===== src/rtl/elevator_controller.sv =====
// rtl/elevator_controller.sv - three-floor elevator car controller with request register and car FSM
// Purpose: conditions the raw call buttons and the slow step clock, keeps the pending
//   request bits and runs the car state machine (IDLE / MOVE_UP / MOVE_DOWN / DOOR_OPEN).
// Ports:
//   clk_50     in   system clock, all flops on its rising edge
//   rst_n      in   asynchronous active-low reset
//   clk        in   slow step clock from the frequency divisor (asynchronous)
//   button1..3 in   active-low floor calls, raw
//   moving     out  car travelling between floors
//   floor      out  current floor 1..3
//   dir_up     out  last or current travel direction is up
//   door_open  out  door open
//   requests   out  pending calls, bit0 = floor 1
// Optional feature macro: DOOR_HOLD_EN (current-floor press re-arms the open door).
module elevator_controller #(
    parameter int TRAVEL_TICKS = 2,
    parameter int DOOR_TICKS   = 3
) (
    input  logic       clk_50,
    input  logic       rst_n,
    input  logic       clk,
    input  logic       button1,
    input  logic       button2,
    input  logic       button3,
    output logic       moving,
    output logic [1:0] floor,
    output logic       dir_up,
    output logic       door_open,
    output logic [2:0] requests
);

    typedef enum logic [1:0] {
        IDLE      = 2'd0,
        MOVE_UP   = 2'd1,
        MOVE_DOWN = 2'd2,
        DOOR_OPEN = 2'd3
    } state_t;

    localparam logic [3:0] TRAVEL_LD = 4'(TRAVEL_TICKS);
    localparam logic [3:0] DOOR_LD   = 4'(DOOR_TICKS);

    // Input conditioning: two synchroniser flops, one history flop for edge detect,
    // and a registered pulse so a press lands 3 cycles after the button edge.
    logic [2:0] btn_s1_q, btn_s2_q, btn_s3_q, press_q;
    logic       clk_s1_q, clk_s2_q, clk_s3_q, tick_q;

    always_ff @(posedge clk_50 or negedge rst_n) begin
        if (!rst_n) begin
            btn_s1_q <= 3'b111;
            btn_s2_q <= 3'b111;
            btn_s3_q <= 3'b111;
            press_q  <= 3'b000;
            clk_s1_q <= 1'b0;
            clk_s2_q <= 1'b0;
            clk_s3_q <= 1'b0;
            tick_q   <= 1'b0;
        end else begin
            btn_s1_q <= {button3, button2, button1};
            btn_s2_q <= btn_s1_q;
            btn_s3_q <= btn_s2_q;
            press_q  <= btn_s3_q & ~btn_s2_q;
            clk_s1_q <= clk;
            clk_s2_q <= clk_s1_q;
            clk_s3_q <= clk_s2_q;
            tick_q   <= clk_s2_q & ~clk_s3_q;
        end
    end

    function automatic logic [2:0] onehot_of(input logic [1:0] f);
        case (f)
            2'd1:    return 3'b001;
            2'd2:    return 3'b010;
            2'd3:    return 3'b100;
            default: return 3'b000;
        endcase
    endfunction

    function automatic logic above_of(input logic [1:0] f, input logic [2:0] r);
        case (f)
            2'd1:    return r[1] | r[2];
            2'd2:    return r[2];
            default: return 1'b0;
        endcase
    endfunction

    function automatic logic below_of(input logic [1:0] f, input logic [2:0] r);
        case (f)
            2'd3:    return r[0] | r[1];
            2'd2:    return r[0];
            default: return 1'b0;
        endcase
    endfunction

    state_t     state_q, state_d;
    logic [1:0] floor_q, floor_d;
    logic       dir_up_q, dir_up_d;
    logic [3:0] trav_cnt_q, trav_cnt_d;
    logic [3:0] door_cnt_q, door_cnt_d;
    logic [2:0] req_q, req_d;
    logic       moving_q, door_open_q;

    logic [2:0] cur_mask, blk_mask, req_clr;
    logic       press_here, req_here, req_above, req_below, want_up, want_down;
    logic       hold;
    logic [1:0] next_floor;

    assign cur_mask   = onehot_of(floor_q);
    assign press_here = |(press_q & cur_mask);
    assign req_here   = |(req_q & cur_mask);
    assign req_above  = above_of(floor_q, req_q);
    assign req_below  = below_of(floor_q, req_q);
    // With calls on both sides, keep going the way dir_up points.
    assign want_up    = req_above & (dir_up_q | ~req_below);
    assign want_down  = req_below & ~want_up;
    // A current-floor press never sets its bit while parked or with the door open.
    assign blk_mask   = (state_q == IDLE || state_q == DOOR_OPEN) ? cur_mask : 3'b000;

`ifdef DOOR_HOLD_EN
    assign hold = press_here;
`else
    assign hold = 1'b0;
`endif

    always_comb begin
        state_d    = state_q;
        floor_d    = floor_q;
        dir_up_d   = dir_up_q;
        trav_cnt_d = trav_cnt_q;
        door_cnt_d = door_cnt_q;
        req_clr    = 3'b000;
        next_floor = floor_q;

        case (state_q)
            IDLE: begin
                if (req_here || press_here) begin
                    state_d    = DOOR_OPEN;
                    door_cnt_d = DOOR_LD;
                    req_clr    = cur_mask;
                end else if (want_up) begin
                    state_d    = MOVE_UP;
                    dir_up_d   = 1'b1;
                    trav_cnt_d = TRAVEL_LD;
                end else if (want_down) begin
                    state_d    = MOVE_DOWN;
                    dir_up_d   = 1'b0;
                    trav_cnt_d = TRAVEL_LD;
                end
            end

            MOVE_UP, MOVE_DOWN: begin
                if (tick_q) begin
                    if (trav_cnt_q <= 4'd1) begin
                        if (state_q == MOVE_UP) begin
                            next_floor = (floor_q == 2'd3) ? 2'd3 : floor_q + 2'd1;
                        end else begin
                            next_floor = (floor_q == 2'd1) ? 2'd1 : floor_q - 2'd1;
                        end
                        floor_d = next_floor;
                        if (|(req_q & onehot_of(next_floor))) begin
                            state_d    = DOOR_OPEN;
                            door_cnt_d = DOOR_LD;
                            req_clr    = onehot_of(next_floor);
                        end else if ((state_q == MOVE_UP) ? above_of(next_floor, req_q)
                                                          : below_of(next_floor, req_q)) begin
                            trav_cnt_d = TRAVEL_LD;
                        end else begin
                            state_d = IDLE;
                        end
                    end else begin
                        trav_cnt_d = trav_cnt_q - 4'd1;
                    end
                end
            end

            DOOR_OPEN: begin
                if (hold) begin
                    door_cnt_d = DOOR_LD;
                end else if (tick_q) begin
                    if (door_cnt_q <= 4'd1) begin
                        if (want_up) begin
                            state_d    = MOVE_UP;
                            dir_up_d   = 1'b1;
                            trav_cnt_d = TRAVEL_LD;
                        end else if (want_down) begin
                            state_d    = MOVE_DOWN;
                            dir_up_d   = 1'b0;
                            trav_cnt_d = TRAVEL_LD;
                        end else begin
                            state_d = IDLE;
                        end
                    end else begin
                        door_cnt_d = door_cnt_q - 4'd1;
                    end
                end
            end

            default: state_d = IDLE;
        endcase

        // Set wins over clear when both hit the same bit in one cycle.
        req_d = (req_q & ~req_clr) | (press_q & ~blk_mask);
    end

    always_ff @(posedge clk_50 or negedge rst_n) begin
        if (!rst_n) begin
            state_q     <= IDLE;
            floor_q     <= 2'd1;
            dir_up_q    <= 1'b1;
            trav_cnt_q  <= 4'd0;
            door_cnt_q  <= 4'd0;
            req_q       <= 3'b000;
            moving_q    <= 1'b0;
            door_open_q <= 1'b0;
        end else begin
            state_q     <= state_d;
            floor_q     <= floor_d;
            dir_up_q    <= dir_up_d;
            trav_cnt_q  <= trav_cnt_d;
            door_cnt_q  <= door_cnt_d;
            req_q       <= req_d;
            moving_q    <= (state_d == MOVE_UP) || (state_d == MOVE_DOWN);
            door_open_q <= (state_d == DOOR_OPEN);
        end
    end

    assign moving    = moving_q;
    assign floor     = floor_q;
    assign dir_up    = dir_up_q;
    assign door_open = door_open_q;
    assign requests  = req_q;

endmodule


===== config.mk =====
export PLATFORM = ihp-sg13g2
export DESIGN_NAME = elevator_controller
export DESIGN_NICKNAME = d
export VERILOG_FILES = /design/src/rtl/elevator_controller.sv
export SDC_FILE = /design/constraint.sdc
export NUM_CORES = 1
export LEC_CHECK = 0
export BUFFER_PORTS_ARGS = -buffer_cell sg13g2_buf_2
export CAP_MARGIN = 25
export CORE_MARGIN = 24
export CORE_UTILIZATION = 40
export CTS_BUF_LIST = sg13g2_buf_4 sg13g2_buf_8
export DETAILED_ROUTE_END_ITERATION = 16
export MAX_ROUTING_LAYER = Metal4
export PLACE_DENSITY = 0.65
export REMOVE_ABC_BUFFERS = 1
export SLEW_MARGIN = 30
export SYNTH_ARGS = -nofsm -noshare
export SYNTH_HDL_FRONTEND = slang
export SYNTH_SLANG_ARGS = --single-unit

===== constraint.sdc =====
create_clock -name clk_50 -period 1.78 [get_ports clk_50]
set_input_delay 0.267 -clock clk_50 [delete_from_list [all_inputs] [get_ports clk_50]]
set_output_delay 0.267 -clock clk_50 [all_outputs]
set_load 0.02 [all_outputs]

==> results of run 1 <==
[cells by family after synthesis]
family,Yosys count,share of synthesized area [%]
DFF,34,51.9
buffers and inverters,19,4.29
AOI/OAI and AO/OA,54,17.3
xor gates and xnor gates,3,1.36
muxes,2,1.13
and+or+nand+nor,86,24.0
[worst register-to-register path, delay by kind of cell (launching register included)]
| family | cells | stage delay (ns) |
|---|---|---|
| multiplexers | 1 | 0.18 |
| AND/OR/NAND/NOR | 2 | 0.28 |
| AO/OA/AOI/OAI | 4 | 0.73 |
| flip-flops | 1 | 0.27 |
[final cells by class]
type | instances | area [um2] | share of cell area, %
multi-input combinational | 145 | 1410 | 39.7
inverter | 13 | 72.6 | 2.05
clock inverter | 6 | 32.7 | 0.922
sequential | 34 | 1670 | 47.0
timing repair buffer | 29 | 234 | 6.61
clock buffer | 9 | 131 | 3.69
[power breakdown]
group          total [mW]  internal (mW)  switching [mW]
clock               0.374          0.195           0.179
sequential           1.32           1.23          0.0885
combinational       0.895          0.363           0.532
total                2.59           1.79           0.800
[state kept, by name (all words and copies together), names as in the netlist, 2 cells and up]
name        cells
btn_s3_q        3
btn_s1_q        3
press_q         3
floor           2
requests        3
trav_cnt_q      4
state_q         2
door_cnt_q      4
btn_s2_q        3
[through the flow]
step | power (mW) | worst slack [ns] | std cells
after floorplan | 1.95 | 0.306 | 192
after global placement | 2.22 | 0.189 | 221
after detailed placement | 2.22 | 0.191 | 221
after CTS | 2.60 | 0.183 | 236
after global routing | 2.76 | 0.0226 | 236
final | 2.59 | 0.182 | 236
[final timing paths]
path / endpoint / slack [ns] / depth (start not counted)
max in group asynchronous: btn_s3_q[1] / 1.22 / 2
max reg2reg: trav_cnt_q[1] / 0.18 / 7
min reg2reg: btn_s2_q[2] / 0.19 / 0
min in group asynchronous: btn_s1_q[2] / 0.27 / 1
max: trav_cnt_q[1] / 0.18 / 7
min: clk_s1_q / 0.13 / 1
[cell usage in the layout (no fill, tap or decap), drive strengths merged]
cell type / Yosys / final
mux2: 2 / 2
nor2: 13 / 13
or3: 1 / 1
buf: 6 / 38
a21o: 7 / 7
nor2b: 13 / 13
or4: 2 / 2
nor4: 1 / 1
xor2: 1 / 1
nand2b: 11 / 11
o21ai: 14 / 14
dfrbpq: 34 / 34
nand2: 16 / 16
a221oi: 4 / 4
or2: 8 / 8
and3: 3 / 3
and2: 5 / 5
a22oi: 11 / 11
nand3: 7 / 7
xnor2: 2 / 2
a21oi: 18 / 18
inv: 13 / 19
nor3: 6 / 6
[per-layer routing]
metal	share of wire, %	GRT usage (%)
Metal5	0	-
Metal4	2.5	0
Metal3	47	7.00
Metal2	50	9.84
==> impl_results.md, run 1 <==
- Max_cap viols: 0
- Kind of critical path: reg2reg
- FMAX: 0.626 GHz
- Pre-antenna DRT Iters: 4
- Max-fanout violation count: 0
- TritonCTS clock tree: done
- Critical Path Source Type: register
- Layout cell share with drive strength beyond 1: 11.0%
- DIE HEIGHT: between 100 and 150 um
- Synth area leader: dfrbpq_1
- Chip width: 138 um
- Setup_tns: 0 ns
- H-tree depth: 3
- Peak VDD IR: 3.76 mV
- Post-DP HPWL: 4110 um
- Worst hold path class: in2reg
- WL/cell: 22.4 um
- Layout area overhead: 10.3%
- P per Cell Area: 730 mW/mm2
- Metal2 WL: 2650 um
- Fin Hold WS: 0.130 ns
- Total wire length: ~5300 um
- # rows: 23
- Crit path buf inv count: 0
- First-pass GRT wire length: between 8000 and 9000 um
- Sequential share of the synthesized area: 51.9%
- Most frequent cell after synthesis: dfrbpq_1
- Crit-path max FO: 8
- # hold bufs at CTS: 0
- Post-layout util: a little under half
- RR Startpoint: state_q[1]
- DRC: 0
- Required @ worst endpoint: between 1.5 and 2 ns
- Setup Skew: 0.00559 ns
- Rel. slew slack: 84.4%
- Crit path max-delay family: compound AO/OA/AOI/OAI gates
- Nets: between 200 and 250
- Max stage delay on crit path: 0.27 ns
- Fin crit share: between 80% and 90%
- RSZ-0062 raised after global routing: false
- Total GRT Usage: 5.74%
- Number of antenna repair diodes: 0
- Largest net degree at the start of global routing: 9
- Final Max Slew Viols: 0
- Worst-Margin Slew: 0.391 ns
- CP cell instances: nand2b_2, mux2_1, a22oi_1, a21oi_1, o21ai_1, nand2_1, a221oi_1
- # fillers: 480
- Final instance area: 0.00354 mm2
- CTS buffer count: 9
- Final min period: around 1.6 ns
- WL Metal4: 131 um
- CTS sink count: 34
- Starting DRT DRC Count: 70
- Critical Path Source: state_q[1]
- Tap cells: 0
- Port bufs: 13
- Synth area leaders: dfrbpq_1, a21oi_1, o21ai_1, a22oi_1, nand2_1
- Die Area: 0.0189 mm2
- Synth cell types: 29
- Final Hold Viols: 0
- Via density: 6.23
- GP Congestion: 0.596
- Ys flop type: dfrbpq_1
- Setup violators final: 0
- Vias in the first global route: 1,538
- Data arrival time of the worst path: approximately 1.7 ns
- Post-CTS setup buffer count: 0
- Crit end category: register
- Syn Inst Count: 198
- CTS Root Cell: buf_4
- CORE AREA: 0.00776 mm2
- Clk Latency, worst-skew pair: 0.22 ns
- Total gr overflow: 0
- Antenna viol nets, final: 0
- DP Area: ~0.0034 mm2
- Synthesis warning total: 1
- Cell area after synthesis: between 0.003 and 0.004 mm2
- Number of gates resized after CTS: 0
- Top cells by count, synth: dfrbpq_1, a21oi_1, nand2_1, o21ai_1, nor2_1
- CP max stage cell: dfrbpq_1
- Vias: 1,470
- Start point of the worst hold path: clk
- Antenna violations before repair: 0
- FF+latch count, synth: 34
- Clk slew on worst S/H paths: 0.04 ns
- Starting Density: between 40% and 50%
- Run status: finished clean
- I/O Pins: 14
- Clock Path Buffers: 2
- Share of the synthesized area in the top cell type: between 50 and 60%
- Metal3 wire length: 2510 um
- Mean Syn Cell Area: roughly 16 um2
- Lkg Pwr: 276 nW
No activity file was read; power rests on OpenSTA's default activity.
==> run 2: changes to the inputs <==
--- a/config.mk
+++ b/config.mk
@@ -10,3 +10,3 @@
 export CORE_MARGIN = 24
-export CORE_UTILIZATION = 40
+export CORE_UTILIZATION = 60
 export CTS_BUF_LIST = sg13g2_buf_4 sg13g2_buf_8
@@ -14,3 +14,3 @@
 export MAX_ROUTING_LAYER = Metal4
-export PLACE_DENSITY = 0.65
+export PLACE_DENSITY = 0.89
 export REMOVE_ABC_BUFFERS = 1
==> constraint.sdc (replaced) <==
create_clock -name clk_50 -period 1.78 [get_ports clk_50]
set_input_delay 0.356 -clock clk_50 [delete_from_list [all_inputs] [get_ports clk_50]]
set_output_delay 0.356 -clock clk_50 [all_outputs]
set_load 0.02 [all_outputs]
==> run 2 against run 1 <==
Global-route usage up 2.0 points. Power up 0.97%. First-iteration DRC count up 41%. Critical path depth unchanged. Clock-buffer cell count unchanged. Hold slack better by 0.065 ns. Largest cell class unchanged.
==> impl_results.md, run 2 (synthesis results as in run 1) <==
- Multi-input gate area: 0.00141 mm2 (unchanged)
- Worst-Margin Slew: 0.329 ns (-0.0622 ns)
- P per Cell Area: 739 mW/mm2 (+1.2%)
- Layout area overhead: 10.1%
- Antenna viol nets, final: 0 (unchanged)
- Layout cell share with drive strength beyond 1: 11.1% (+0.047 points)
- TritonCTS clock tree: done
- Setup_tns: 0 ns (unchanged)
- Antenna violations before repair: 0 (unchanged)
- Max-fanout violation count: 0 (unchanged)
- Max stage delay on crit path: 0.26 ns (about the same)
- H-tree depth: 3 (unchanged)
- Total gr overflow: 0 (unchanged)
- Kind of critical path: reg2reg
- Most frequent cells in the layout: dfrbpq_1, inv_1, a21oi_1, nand2_1, buf_1
- Clk slew on worst S/H paths: 0.04 ns (about the same)
- Post-CTS setup buffer count: 0 (unchanged)
- Worst hold path class: reg2reg
- CP max stage cell: a221oi_1
- Critical Path Source Type: register
- Port bufs: 13 (unchanged)
- Pwr Total: 2.61 mW (+0.97%)
- Crit-path max FO: 6 (-2)
- Max_cap viols: 0 (unchanged)
- Crit end category: register
- Via density: 6.68 (+7.3%)
- Pre-antenna DRT Iters: 4 (unchanged)
- Chip width: 121 um (-12%)
- Vias: 1,570 (+6.8%)
- Vias in the first global route: 1,565 (+1.8%)
- Final Hold Viols: 0 (unchanged)
- I/O Pins: 14 (unchanged)
- # hold bufs at CTS: 0 (unchanged)
- DIE HEIGHT: 121 um (-12%)
- Lkg Pwr: 109 nW (-60%)
- GP Congestion: 0.668 (+12%)
- Final Max Slew Viols: 0 (unchanged)
- Rel. slew slack: 86.9% (+2.5 points)
- First-pass GRT wire length: 9220 um (+4.5%)
- Fin crit share: 90.9% (+1.1 points)
- Number of antenna repair diodes: 0 (unchanged)
- Setup Skew: 0.00623 ns (+0.000644 ns)
- Data arrival time of the worst path: 1.72 ns (+0.04 ns)
- WL/cell: 22.8 um (+1.4%)
- Starting Density: 64.7% (+23 points)
- CTS sink count: 34 (unchanged)
- Setup violators final: 0 (unchanged)
- Run status: finished clean
- CTS Root Cell: buf_4
- Number of gates resized after CTS: 0 (unchanged)
- CP cell instances: nor2b_2, xnor2_1, a22oi_1, or2_1, a221oi_1, a21o_1, a21oi_1
- Clk Latency, worst-skew pair: 0.22 ns (about the same)
- Total GRT Usage: 7.79% (+2.0 points)
- Largest registers: door_cnt_q: 4 flops, trav_cnt_q: 4 flops
- # fillers: 231 (-52%)
- Starting DRT DRC Count: 99 (+41%)
- Largest net degree at the start of global routing: 9 (unchanged)
- Die Area: 0.0147 mm2 (-22%)
- RSZ-0062 raised after global routing: false
- Clock Path Buffers: 2 (unchanged)
- CTS buffer count: 9 (unchanged)
- # rows: 18 (-22%)
- Required @ worst endpoint: 1.89 ns (+0.02 ns)
- Final min period: 1.62 ns (+0.0191 ns)
- Total wire length: 5350 um (+1.0%)
- DRC: 0 (unchanged)
- Tap cells: 0 (unchanged)
- FMAX: 0.618 GHz (-1.2%)
- Peak VDD IR: 4.64 mV (+23%)
- Leading cell type in the layout, fill and taps excluded: dfrbpq_1
- Nets: 237 (-0.42%)
- CORE AREA: 0.00496 mm2 (-36%)
- Post-DP HPWL: 4070 um (-0.92%)
- Register area: 0.00167 mm2 (unchanged)
run 2: changes by cell type in the layout (fill, tap and decap cells not counted), sizes merged:
cell / previous run / this run
buf: 38 / 37
run 2: path summary, 6_finish.rpt:
kind / startpoint / to / slack, ns / cells past startpoint
worst max register to register: state_q[0] / door_cnt_q[3] / 0.16 / 7
max in group asynchronous: rst_n / btn_s2_q[1] / 0.98 / 3
worst max-delay path: state_q[0] / door_cnt_q[3] / 0.16 / 7
worst min register to register: btn_s1_q[1] / btn_s2_q[1] / 0.20 / 0
worst min-delay path: btn_s1_q[1] / btn_s2_q[1] / 0.20 / 0
min in group asynchronous: rst_n / door_cnt_q[0] / 0.35 / 1
run 2: critical path, delay by kind of cell, from the launching register on:
family	cells	cell delay [ns]
compound gates	4	0.70
xor+xnor	1	0.18
flops	1	0.25
simple gates	2	0.38
run 2: per-layer routing:
layer   global-route usage, %  vias up  wire [um]
Metal2                   14.3      718       2690
Metal4                  0.325        0        330
Metal5                      -        -          0
Metal1                      -      781          -
Metal3                   8.51       71       2330
run 2: through the flow:
step / instance area, um2 / hold WS, ns / cells / setup WS, ns / utilization [%]
final: 3540 / 0.195 / 235 / 0.163 / 71.2
after detailed placement: 3370 / 0.186 / 220 / 0.216 / 67.9
after global placement: 3370 / 0.185 / 220 / 0.304 / 67.9
after floorplan: 3150 / 0.184 / 192 / 0.306 / -
after global routing: 3540 / 0.198 / 235 / 0.0670 / 71.2
after CTS: 3540 / 0.197 / 235 / 0.195 / 71.2
run 2: layout make-up:
type	instances	area share, %
Sequential cell	34	47.1
Inverter	13	2.05
Timing Repair Buffer	28	6.41
Clock inverter	6	0.924
Clock buffer	9	3.69
Multi-Input combinational cell	145	39.8
run 2: power by group:
group,internal (mW),switching [mW]
Sequential,1.23,0.0893
Combinational,0.359,0.558
Clock,0.195,0.182
